--- config.mk ---
export PLATFORM = asap7
export DESIGN_NAME = scroll_rate_ctrl_flat
export DESIGN_NICKNAME = d
export VERILOG_FILES = /design/src/rtl/scroll_rate_ctrl_if.sv /design/src/rtl/scroll_rate_ctrl.sv /design/src/flat_wrapper.sv
export SDC_FILE = /design/constraint.sdc
export NUM_CORES = 1
export LEC_CHECK = 0
export BUFFER_PORTS_ARGS = -buffer_cell BUFx2_ASAP7_75t_R
export CORE_MARGIN = 1
export CORE_UTILIZATION = 45
export CORNER = BC
export DETAILED_ROUTE_END_ITERATION = 10
export PLACE_DENSITY = 0.73
export SYNTH_ARGS = -nofsm -noshare
export SYNTH_HDL_FRONTEND = slang
export SYNTH_SLANG_ARGS = --single-unit
--- constraint.sdc ---
# times in ps, capacitances in fF
create_clock -name CLOCK_50 -period 315 [get_ports CLOCK_50]
set_clock_uncertainty 10 [all_clocks]
set_input_delay 47.25 -clock CLOCK_50 [delete_from_list [all_inputs] [get_ports CLOCK_50]]
set_output_delay 47.25 -clock CLOCK_50 [all_outputs]
set_load 1 [all_outputs]
--- src/rtl/scroll_rate_ctrl_if.sv ---
// Control/status bundle between the scroller front panel and scroll_rate_ctrl.
// master drives switches and button; slave (the controller) drives pos/tick/running.
interface scroll_rate_ctrl_if;
  logic [1:0] speed_sel;
  logic       dir;
  logic       pause_n;
  logic [2:0] pos;
  logic       tick;
  logic       running;

  modport master (
    output speed_sel, dir, pause_n,
    input  pos, tick, running
  );

  modport slave (
    input  speed_sel, dir, pause_n,
    output pos, tick, running
  );
endinterface

--- src/rtl/scroll_rate_ctrl.sv ---
// Scroll rate controller: selectable step period, up/down rotation index,
// debounced run/pause button with phase-preserving pause.
module scroll_rate_ctrl #(
  parameter int unsigned CLK_HZ       = 50000000,
  parameter int unsigned NPOS         = 6,
  parameter int unsigned DEBOUNCE_CYC = 1000000
) (
  input  logic              CLOCK_50,
  input  logic              resetn,
  scroll_rate_ctrl_if.slave bus
);

  localparam int unsigned CW = $clog2(2 * CLK_HZ + 1);
  localparam int unsigned DW = $clog2(DEBOUNCE_CYC + 1);

  localparam logic [CW-1:0] PER_1X_M1   = CW'(CLK_HZ - 1);
  localparam logic [CW-1:0] PER_2X_M1   = CW'(CLK_HZ / 2 - 1);
  localparam logic [CW-1:0] PER_4X_M1   = CW'(CLK_HZ / 4 - 1);
  localparam logic [CW-1:0] PER_HALF_M1 = CW'(2 * CLK_HZ - 1);
  localparam logic [DW-1:0] DB_LAST     = DW'(DEBOUNCE_CYC - 1);
  localparam logic [2:0]    POS_LAST    = 3'(NPOS - 1);

  typedef enum logic {S_RUN = 1'b0, S_PAUSE = 1'b1} state_t;

  state_t        r_state;
  logic [CW-1:0] r_cnt;
  logic [2:0]    r_pos;
  logic          r_tick;
  logic          r_running;

  logic          r_sync1;
  logic          r_sync2;
  logic          r_db_level;
  logic [DW-1:0] r_db_cnt;

  logic [CW-1:0] w_per_m1;
  logic [2:0]    w_pos_next;
  logic          w_terminal;
  logic          w_db_load;
  logic          w_press;

  // Period decode, re-evaluated every cycle so a speed change acts immediately
  always_comb begin
    w_per_m1 = PER_1X_M1;
    case (bus.speed_sel)
      2'b00: w_per_m1 = PER_1X_M1;
      2'b01: w_per_m1 = PER_2X_M1;
      2'b10: w_per_m1 = PER_4X_M1;
      2'b11: w_per_m1 = PER_HALF_M1;
      default: w_per_m1 = PER_1X_M1;
    endcase
  end

  always_comb begin
    w_pos_next = r_pos;
    if (bus.dir) begin
      w_pos_next = (r_pos == 3'd0) ? POS_LAST : r_pos - 3'd1;
    end else begin
      w_pos_next = (r_pos == POS_LAST) ? 3'd0 : r_pos + 3'd1;
    end
  end

  // ">=" lets a shortened period fire on the next edge instead of wrapping the counter
  assign w_terminal = (r_cnt >= w_per_m1);
  assign w_db_load  = (r_sync2 != r_db_level) && (r_db_cnt == DB_LAST);
  assign w_press    = w_db_load && !r_sync2;

  // Button synchronizer and debouncer; level only moves after a full stable window
  always_ff @(posedge CLOCK_50 or negedge resetn) begin
    if (!resetn) begin
      r_sync1    <= 1'b1;
      r_sync2    <= 1'b1;
      r_db_level <= 1'b1;
      r_db_cnt   <= '0;
    end else begin
      r_sync1 <= bus.pause_n;
      r_sync2 <= r_sync1;
      if (r_sync2 == r_db_level) begin
        r_db_cnt <= '0;
      end else if (w_db_load) begin
        r_db_level <= r_sync2;
        r_db_cnt   <= '0;
      end else begin
        r_db_cnt <= r_db_cnt + DW'(1);
      end
    end
  end

  // Run/pause FSM with rate counter; pause freezes count so the phase survives
  always_ff @(posedge CLOCK_50 or negedge resetn) begin
    if (!resetn) begin
      r_state   <= S_RUN;
      r_cnt     <= '0;
      r_pos     <= 3'd0;
      r_tick    <= 1'b0;
      r_running <= 1'b1;
    end else begin
      r_tick <= 1'b0;
      case (r_state)
        S_RUN: begin
          if (w_terminal) begin
            r_cnt  <= '0;
            r_tick <= 1'b1;
            r_pos  <= w_pos_next;
          end else begin
            r_cnt <= r_cnt + CW'(1);
          end
          if (w_press) begin
            r_state   <= S_PAUSE;
            r_running <= 1'b0;
          end
        end
        S_PAUSE: begin
          if (w_press) begin
            r_state   <= S_RUN;
            r_running <= 1'b1;
          end
        end
        default: begin
          r_state   <= S_RUN;
          r_running <= 1'b1;
        end
      endcase
    end
  end

  assign bus.pos     = r_pos;
  assign bus.tick    = r_tick;
  assign bus.running = r_running;

endmodule

--- src/flat_wrapper.sv ---
// flat-port wrapper written by rule: the top's interface ports become plain ports
module scroll_rate_ctrl_flat 
#(
  parameter int unsigned CLK_HZ       = 50000000,
  parameter int unsigned NPOS         = 6,
  parameter int unsigned DEBOUNCE_CYC = 1000000
)
  (CLOCK_50, resetn, bus_speed_sel, bus_dir, bus_pause_n, bus_pos, bus_tick, bus_running);
  scroll_rate_ctrl_if bus_i ();
  input  logic CLOCK_50;
  input  logic resetn;
  input wire logic [$bits(bus_i.speed_sel)-1:0] bus_speed_sel;
  input wire logic [$bits(bus_i.dir)-1:0] bus_dir;
  input wire logic [$bits(bus_i.pause_n)-1:0] bus_pause_n;
  output wire logic [$bits(bus_i.pos)-1:0] bus_pos;
  output wire logic [$bits(bus_i.tick)-1:0] bus_tick;
  output wire logic [$bits(bus_i.running)-1:0] bus_running;
  assign bus_i.speed_sel = bus_speed_sel;
  assign bus_i.dir = bus_dir;
  assign bus_i.pause_n = bus_pause_n;
  assign bus_pos = bus_i.pos;
  assign bus_tick = bus_i.tick;
  assign bus_running = bus_i.running;
  scroll_rate_ctrl #(.CLK_HZ(CLK_HZ), .NPOS(NPOS), .DEBOUNCE_CYC(DEBOUNCE_CYC)) u_core (.CLOCK_50(CLOCK_50), .resetn(resetn), .bus(bus_i));
endmodule
==> out/qor.yml, run 1 <==
timing:
  post-route-min-period_ps: 306
  final_max_slew_viol_count: 0
  rsz0062_at_grt: "no"
  setup_viol: 0
  fin_tns_setup_ps: 0
  slew-limit-headroom_pct: 56.4
  timing.fmax_mhz: 3270
  fin_crit_sh_pct: 97.2
  tightest_slew_ps: 140
  finalHoldViolCount: 0
critical_path:
  rr_worst_depth: 8
  path_class: "reg -> reg"
  startpoint_type: "register"
  cp.buffers_inverters: 0
  crit_family: "simple AND/OR/NAND/NOR gates"
  required_ps: 340
  slowest_delay_ps: 56
  cp_max_fo: 5
  slowest_stage: "DFFASRHQNx1"
  crit_path_cell_trace: "OR4x1, OR3x2, OR4x1, OR5x1, OR4x1, OR4x1, XOR2x2, AND2x2"
  crit_top_cell: "OR4x1"
  r2r-start: "u_core.r_db_cnt[2]"
  arrival_ps: 331
  cp-end-kind: "register"
  reg2reg_slack_ps: 9
  setup.worst_path.start: "u_core.r_db_cnt[2]"
  rr_endpoint: "u_core.r_db_cnt[19]"
detailed_routing:
  num_vias: 3225
  initialDrtViolationCount: 140
  drc: 0
  wl_per_cell_um: 1.67
  final_antenna_net_count: 0
  drtPass1Iterations: 4
  wl_um: 810
  via_per_inst: 6.65
pwr:
  power.switching_mw: 0.181
  leakage_nw: 27.4
  internal_power_mw: 0.286
  clkPwrFrac_pct: 27.9
  seq_power_share_pct: 47.4
  netSwitchingFraction_pct: 38.8
  p_per_area_nw_per_um2: 8570
  ir_drop_uv: 2680
  power_frac_comb_pct: 24.7
cts:
  numCtsBuffers: 5
  cts_resized: 0
  clockBufferDepth: 2
  clk_latency_ps: 47
  cts_setup_buffers: 0
  cts_tree: "built"
  cts.sinks: 56
  clk_pin_slew_ps: 43
  root_buffer: "BUFx2"
  htree_levels: 2
floorplan:
  start_util_pct: 46.6
  rows: 37
  die_w_um: 12.3
  die_height_um: 12.3
  core_um2: 102
  pin_count: 11
  dieArea_um2: 151
status:
  status: "finished clean"
placement:
  dp_hpwl_um: 597
  place_inst: 475
  gp_congestion: 0.506
  portBuffers: 10
cells_and_area:
  drive_gt1_share_pct: 27.3
  area_growth_pct: 14.0
  stdcell_count: 485
  diodes: 0
  final_nets: 416
global_routing:
  top_usage_layer: "M2"
  gr-total-overflow: 0
  grt_max_degree: 41
  gr-usage-all-layers_pct: 6.80
  grt_util_m2_pct: 15.0
  use_m4_pct: 1.60
  use_m3_pct: 14.9
  grt_pass1_vias: 3151
  grt_pass1_wl_mm: 1.38
yosys:
  postSynthCellCount: 335
  synth_area_um2: 47.8
  synth_ff_type: "DFFASRHQNx1"
  async_flop_share_pct: 100
  syn_area_per_cell_um2: 0.143
  synth-seq-area-share_pct: 44.4
  ys_ff_latch: 56
  yosysWarningCount: 1
  ys_types: 28
flow_run:
  maxCapViolations: 0
min_path:
  hold_path.class: "in -> async"
==> logic make-up (layout without fill, tap and decap cells) <==
kind of cell | after synthesis | after routing | share of synthesized area, %
other | 1 | 56 | 0.0915
buffers and inverters | 47 | 68 | 5.28
AND/OR/NAND/NOR | 167 | 167 | 32.4
XOR/XNOR | 23 | 23 | 7.72
flip-flops | 56 | 56 | 44.4
AO/OA/AOI/OAI | 41 | 41 | 10.2
==> per-stage QoR <==
step / total power [mW] / worst slack (ps) / hold WS (ps) / area [µm²] / utilization (%)
after floorplan: 0.317 / -8.28 / 11.5 / 50.2 / -
after global placement: 0.339 / 15.1 / 23.9 / 53.4 / 52.1
after detailed placement: 0.341 / 8.16 / 23.9 / 53.4 / 52.1
after CTS: 0.469 / 9.50 / 9.21 / 54.5 / 53.2
after global routing: 0.484 / 3.57 / 8.32 / 54.5 / 53.2
final: 0.467 / 8.91 / 3.43 / 54.5 / 53.2
==> registers in the layout, indices dropped and copies added (netlist names) <==
name,count
u_core.r_db_level,1
u_core.r_sync2,1
u_core.r_db_cnt,20
u_core.bus.running,1
u_core.r_cnt,27
u_core.bus.pos,3
u_core.r_state,1
u_core.bus.tick,1
u_core.r_sync1,1
==> how the worst max path moves through the flow <==
| stage | to | cells past startpoint |
|---|---|---|
| floorplan | u_core.r_db_cnt[19] | 8 |
| global placement | u_core.r_cnt[13] | 9 |
| detailed placement | u_core.bus.pos[2] | 10 |
| CTS | u_core.r_db_cnt[19] | 8 |
| global route | u_core.r_db_cnt[19] | 8 |
| finish | u_core.r_db_cnt[19] | 8 |
==> synthesized netlist by cell type (all sizes together) (6+ instances only) <==
library cell,instances,area [µm²]
AND2,23,2.01
AND3,34,2.97
AND4,6,0.612
AO21,7,0.612
BUF,16,1.17
DFFASRHQN,56,21.2
INV,31,1.36
NAND2,27,2.36
OA21,6,0.612
OA211,7,0.816
OAI21,9,1.05
OR2,13,1.14
OR3,28,2.45
OR4,17,1.74
OR5,9,1.05
XNOR2,11,1.76
XOR2,12,1.92
==> final cells by class <==
cell class,instances,area [µm²]
clock buffer,5,0.365
clock inverter,3,0.539
tie,56,2.45
multi-input combinational,231,24.0
timing repair buffer,29,2.36
fill,551,48.0
sequential,56,21.2
tap,74,2.16
inverter,31,1.36
==> power by group through the flow <==
stage / registers [mW] / logic, mW / clock network (mW)
global placement: 0.226 / 0.113 / 0
global route: 0.224 / 0.122 / 0.139
floorplan: 0.224 / 0.0931 / 0
detailed placement: 0.226 / 0.116 / 0
finish: 0.221 / 0.115 / 0.130
CTS: 0.221 / 0.116 / 0.132
==> cell usage in the layout (no fill, tap or decap), drive strengths merged <==
cell       Yosys  final
XNOR2         11     11
OA21           6      6
OAI22          1      1
TIEHI          1     56
AND3          34     34
AND4           6      6
XOR2          12     12
AND2          23     23
OR2           13     13
AO22           1      1
AO21           7      7
OR5            9      9
OR3           28     28
OA211          7      7
INV           31     33
NAND3          2      2
NAND2         27     27
AOI22          1      1
AOI211         1      1
CKINVDC        0      1
NOR2           4      4
AND5           4      4
OR4           17     17
OAI21          9      9
AOI21          5      5
OA221          2      2
AO32           1      1
DFFASRHQN     56     56
BUF           16     34
==> what timing repair did <==
action / in CTS / in global routing
setup endpoints to repair: 0 / 0
hold buffers: 2 / 0
hold endpoints to repair: 1 / 0
==> metal layers <==
| metal | wire length [µm] | up-vias |
|---|---|---|
| M7 | 0 | - |
| M6 | 0 | 0 |
| M5 | 12 | 0 |
| M4 | 61 | 11 |
| M3 | 435 | 148 |
| M2 | 300 | 1809 |
| M1 | - | 1257 |
(Power assumes the default switching activity.)
==> run 2, diff against run 1 <==
--- a/config.mk
+++ b/config.mk
@@ -9,6 +9,7 @@
 export CORE_MARGIN = 1
 export CORE_UTILIZATION = 45
 export CORNER = BC
+export CTS_BUF_LIST = BUFx16f_ASAP7_75t_R
 export DETAILED_ROUTE_END_ITERATION = 10
 export PLACE_DENSITY = 0.73
 export SYNTH_ARGS = -nofsm -noshare
==> out/qor.yml, run 2 (synthesized netlist as in run 1, its figures left out) <==
status:
  status: "finished clean"
cts:
  hold_buffers: 0
  cts.sinks: 56
  numCtsBuffers: 5
  clockBufferDepth: 2
  clk_pin_slew_ps: 11
  cts_resized: 0
  htree_levels: 2
  cts_setup_buffers: 0
  root_buffer: "BUFx16f"
  clk_latency_ps: 35
  cts_tree: "built"
pwr:
  clkPwrFrac_pct: 44.1
  finalPower_mw: 0.605
  netSwitchingFraction_pct: 32.6
  power.switching_mw: 0.197
  ir_drop_uv: 4350
  p_per_area_nw_per_um2: 10900
  power_frac_comb_pct: 19.0
  internal_power_mw: 0.408
  seq_power_share_pct: 36.8
  leakage_nw: 28.7
timing:
  finalHoldViolCount: 0
  final_max_slew_viol_count: 0
  slew-limit-headroom_pct: 56.9
  tightest_slew_ps: 138
  fin_crit_sh_pct: 95.8
  setup_ws_ps: 13.3
  post-route-min-period_ps: 302
  fin_tns_setup_ps: 0
  hold_ws_ps: 3.56
  setup_viol: 0
  rsz0062_at_grt: "no"
  timing.fmax_mhz: 3320
detailed_routing:
  final_antenna_net_count: 0
  drtPass1Iterations: 4
  wl_um: 815
  initialDrtViolationCount: 167
  drc: 0
  wl_per_cell_um: 1.69
  via_per_inst: 6.70
  num_vias: 3236
critical_path:
  crit_path_cell_trace: "OR4x1, OR3x2, OR4x1, OR5x1, OR4x1, OR4x1, XOR2x2, AND2x2"
  crit_top_cell: "OR4x1"
  startpoint_type: "register"
  cp_max_fo: 5
  arrival_ps: 310
  slowest_stage: "DFFASRHQNx1"
  path_class: "reg -> reg"
  cp-end-kind: "register"
  required_ps: 323
  slowest_delay_ps: 49
placement:
  portBuffers: 10
  placed_area_um2: 53.4
  gp_congestion: 0.506
  dp_hpwl_um: 597
  place_inst: 475
  post-place-ws_ps: 8.16
floorplan:
  pin_count: 11
  core_um2: 102
  dieArea_um2: 151
  die_height_um: 12.3
  start_util_pct: 46.6
  die_w_um: 12.3
  rows: 37
cells_and_area:
  area_growth_pct: 16.3
  top_register: "u_core.r_cnt"
  drive_gt1_share_pct: 26.9
  diodes: 0
  stdcell_count: 483
  stdcell_area_um2: 55.6
  most-common-layout-cells: "DFFASRHQNx1 (56), TIEHIx1 (56), AND3x1 (34)"
  final_util_pct: 54.2
  final_nets: 414
  largest_reg_flops: 27
global_routing:
  grt_pass1_wl_mm: 1.38
  grt_pass1_vias: 3158
  gr-total-overflow: 0
  gr-usage-all-layers_pct: 6.88
  grt_max_degree: 41
min_path:
  hold_path.class: "in -> reg"
flow_run:
  maxCapViolations: 0
run 2: changes by cell type in the layout (fill, tap and decap cells not counted), sizes merged:
cell	delta
BUF	-2
run 2: layout make-up:
class	count	area (µm²)
Tie cell	56	2.45
Inverter	31	1.36
Fill cell	540	46.9
Clock buffer	5	1.60
Tap cell	74	2.16
Timing Repair Buffer	27	2.22
Multi-Input combinational cell	231	24.0
Sequential cell	56	21.2
Clock inverter	3	0.539
run 2: worst max-delay path: cells and delay by family (launching register included):
kind	cells	cell delay (ps)
DFF	1	49
xor gates and xnor gates	1	25
and+or+nand+nor	7	202
run 2: power groups by stage:
stage | logic, mW | clock network, mW | registers, mW
floorplan | 0.0931 | 0 | 0.224
global placement | 0.113 | 0 | 0.226
detailed placement | 0.116 | 0 | 0.226
CTS | 0.115 | 0.269 | 0.223
global route | 0.121 | 0.277 | 0.225
finish | 0.115 | 0.267 | 0.223
run 2: final timing paths:
path / from / end / slack [ps] / cells past startpoint
hold reg to reg: u_core.r_sync1 / u_core.r_sync2 / 26 / 1
setup reg to reg: u_core.r_db_cnt[2] / u_core.r_db_cnt[19] / 13 / 8
setup / recovery: u_core.r_db_cnt[2] / u_core.r_db_cnt[19] / 13 / 8
min in group asynchronous: resetn / u_core.r_db_cnt[13] / 23 / 1
hold / removal: bus_pause_n / u_core.r_sync1 / 4 / 1
max in group asynchronous: resetn / u_core.r_cnt[16] / 191 / 2
run 2: layer usage:
| metal | GRT usage [%] | wire, µm |
|---|---|---|
| M2 | 15.0 | 303 |
| M3 | 15.1 | 437 |
| M4 | 1.75 | 61 |
| M5 | 1.54 | 13 |
| M6 | 0 | 0 |
| M7 | 0 | 0 |
==> run 3, diff against run 2 <==
--- a/config.mk
+++ b/config.mk
@@ -5,6 +5,7 @@
 export SDC_FILE = /design/constraint.sdc
 export NUM_CORES = 1
 export LEC_CHECK = 0
+export ABC_AREA = 1
 export BUFFER_PORTS_ARGS = -buffer_cell BUFx2_ASAP7_75t_R
 export CORE_MARGIN = 1
 export CORE_UTILIZATION = 45
==> out/qor.yml, run 3 <==
yosys:
  synth_commonest_cells: "INVx1 (74), DFFASRHQNx1 (56), NOR2x1 (54)"
  async_flop_share_pct: 100
  ys_ff_latch: 56
  postSynthCellCount: 438
  yosysWarningCount: 1
  synth_ff_type: "DFFASRHQNx1"
  synthTopCellsByArea: "DFFASRHQNx1 (36%), NOR2x1 (7.9%), NAND2x1 (7.0%)"
  synth_top_cell_area_share_pct: 35.5
  ys_types: 36
  syn_area_per_cell_um2: 0.136
  yosysTopAreaCell: "DFFASRHQNx1"
  yosysMostFrequentCell: "INVx1"
  synth-seq-area-share_pct: 35.5
  synth_area_um2: 59.7
cts:
  cts.sinks: 56
  cts_resized: 0
  clockBufferDepth: 2
  clk_pin_slew_ps: 12
  hold_buffers: 0
  cts_tree: "built"
  root_buffer: "BUFx16f"
  numCtsBuffers: 5
  clk_latency_ps: 34
  cts_setup_buffers: 0
  htree_levels: 2
timing:
  timing.fmax_mhz: 3600
  rsz0062_at_grt: "no"
  setup_viol: 0
  hold_ws_ps: 3.33
  tightest_slew_ps: 135
  finalHoldViolCount: 0
  final_max_slew_viol_count: 0
  slew-limit-headroom_pct: 57.9
  setup_ws_ps: 37.4
  fin_crit_sh_pct: 88.1
  fin_tns_setup_ps: 0
  post-route-min-period_ps: 278
floorplan:
  pin_count: 11
  core_um2: 130
  start_util_pct: 46.0
  rows: 42
  dieArea_um2: 183
  die_w_um: 13.5
  die_height_um: 13.5
global_routing:
  gr-usage-all-layers_pct: 6.72
  grt_pass1_wl_mm: 1.61
  grt_pass1_vias: 3631
  use_m3_pct: 14.7
  grt_util_m2_pct: 14.9
  gr-total-overflow: 0
  use_m4_pct: 1.44
  grt_max_degree: 39
  top_usage_layer: "M2"
pwr:
  leakage_nw: 33.9
  internal_power_mw: 0.483
  p_per_area_nw_per_um2: 11400
  clkPwrFrac_pct: 34.1
  power.switching_mw: 0.272
  seq_power_share_pct: 34.1
  netSwitchingFraction_pct: 36.1
  power_frac_comb_pct: 31.8
  ir_drop_uv: 5030
detailed_routing:
  wl_per_cell_um: 1.60
  via_per_inst: 6.29
  drc: 0
  initialDrtViolationCount: 67
  wl_um: 945
  num_vias: 3702
  final_antenna_net_count: 0
  drtPass1Iterations: 4
placement:
  portBuffers: 10
  place_inst: 581
  gp_congestion: 0.542
  dp_hpwl_um: 743
  post-place-ws_ps: 17.0
cells_and_area:
  most-common-layout-cells: "INVx1 (74), DFFASRHQNx1 (56), TIEHIx1 (56)"
  final_util_pct: 51.0
  final_nets: 510
  stdcell_count: 589
  area_growth_pct: 10.9
  largest_reg_flops: 27
  top_register: "u_core.r_cnt"
  drive_gt1_share_pct: 21.2
  diodes: 0
  layout_commonest_cell: "INVx1"
  nFillCells: 641
critical_path:
  cp-end-kind: "register"
  arrival_ps: 287
  path_class: "reg -> reg"
  startpoint_type: "register"
  cp_max_fo: 13
  required_ps: 324
flow_run:
  maxCapViolations: 0
min_path:
  hold_path.class: "in -> reg"
status:
  status: "finished clean"
==> run 3: cell types whose count changed after synthesis, moves of 8 or more <==
| cell | before | now |
|---|---|---|
| NAND2x1 | 27 | 48 |
| AND3x4 | 0 | 18 |
| NOR2x1 | 4 | 54 |
| BUFx2 | 16 | 5 |
| OR3x1 | 28 | 0 |
| AND3x1 | 34 | 19 |
| INVx1 | 31 | 74 |
| NOR3x1 | 0 | 10 |
| OAI21x1 | 9 | 25 |
| NAND2x2 | 0 | 8 |
| OR2x2 | 13 | 5 |
| XNOR2x2 | 11 | 2 |
| AOI21x1 | 5 | 16 |
| OR4x1 | 17 | 3 |
==> run 3: power groups by stage <==
stage	logic, mW	registers [mW]	clock network, mW
global placement	0.237	0.260	0
floorplan	0.231	0.245	0
CTS	0.241	0.258	0.261
global route	0.251	0.260	0.268
finish	0.240	0.257	0.257
detailed placement	0.241	0.261	0
==> run 3: kinds of logic after synthesis <==
| family | synth area share (%) |
|---|---|
| compound gates | 11.8 |
| fa+ha+maj | 0.220 |
| flops | 35.5 |
| buf+inv | 8.18 |
| other cells | 0.0732 |
| xor+xnor | 6.54 |
| simple gates | 37.7 |
==> run 3: cell type report <==
class | count | area, µm² | share of cell area (%)
clock buffers | 5 | 1.60 | 2.42
clock inverters | 3 | 0.262 | 0.396
inverters | 77 | 3.44 | 5.19
multi-input cells | 292 | 33.6 | 50.7
flip-flops and latches | 56 | 21.2 | 32.0
well taps | 84 | 2.45 | 3.70
tie cells | 56 | 2.45 | 3.70
repair buffers | 16 | 1.25 | 1.89
==> run 3: path summary, 6_finish.rpt <==
path                             startpoint  slack (ps)                 end  depth (start not counted)
setup / recovery           u_core.r_cnt[18]          37   u_core.bus.pos[0]                         11
hold / removal                  bus_pause_n           3      u_core.r_sync1                          1
setup reg to reg           u_core.r_cnt[18]          37   u_core.bus.pos[0]                         11
hold reg to reg              u_core.r_sync1          19      u_core.r_sync2                          1
max in group asynchronous            resetn         200  u_core.r_db_cnt[6]                          2
min in group asynchronous            resetn          29   u_core.bus.pos[1]                          1
==> run 3: per-layer routing <==
layer  routed length [µm]  share of wire (%)
M7                      0                  0
M2                    372                 39
M3                    501                 53
M5                     12                1.3
M6                      0                  0
M4                     58                6.1
==> run 3: critical path: stages, from the launching register on <==
cell,delay (ps)
DFFASRHQNx1,55
INVx1,28
NOR3x1,14
OAI21x1,18
INVx1,9
NAND2x1,11
NOR2x1,11
NAND2x1,12
NOR2x1,13
OAI21x1,13
BUFx3,28
XOR2x2,31
==> run 3: stage by stage <==
| stage | power [mW] | cell area [µm²] |
|---|---|---|
| 6_report | 0.755 | 66.3 |
| 3_3_place_gp | 0.497 | 64.4 |
| 2_1_floorplan | 0.476 | 62.1 |
| 3_5_place_dp | 0.502 | 64.4 |
| 4_1_cts | 0.760 | 66.3 |
| 5_1_grt | 0.779 | 66.3 |
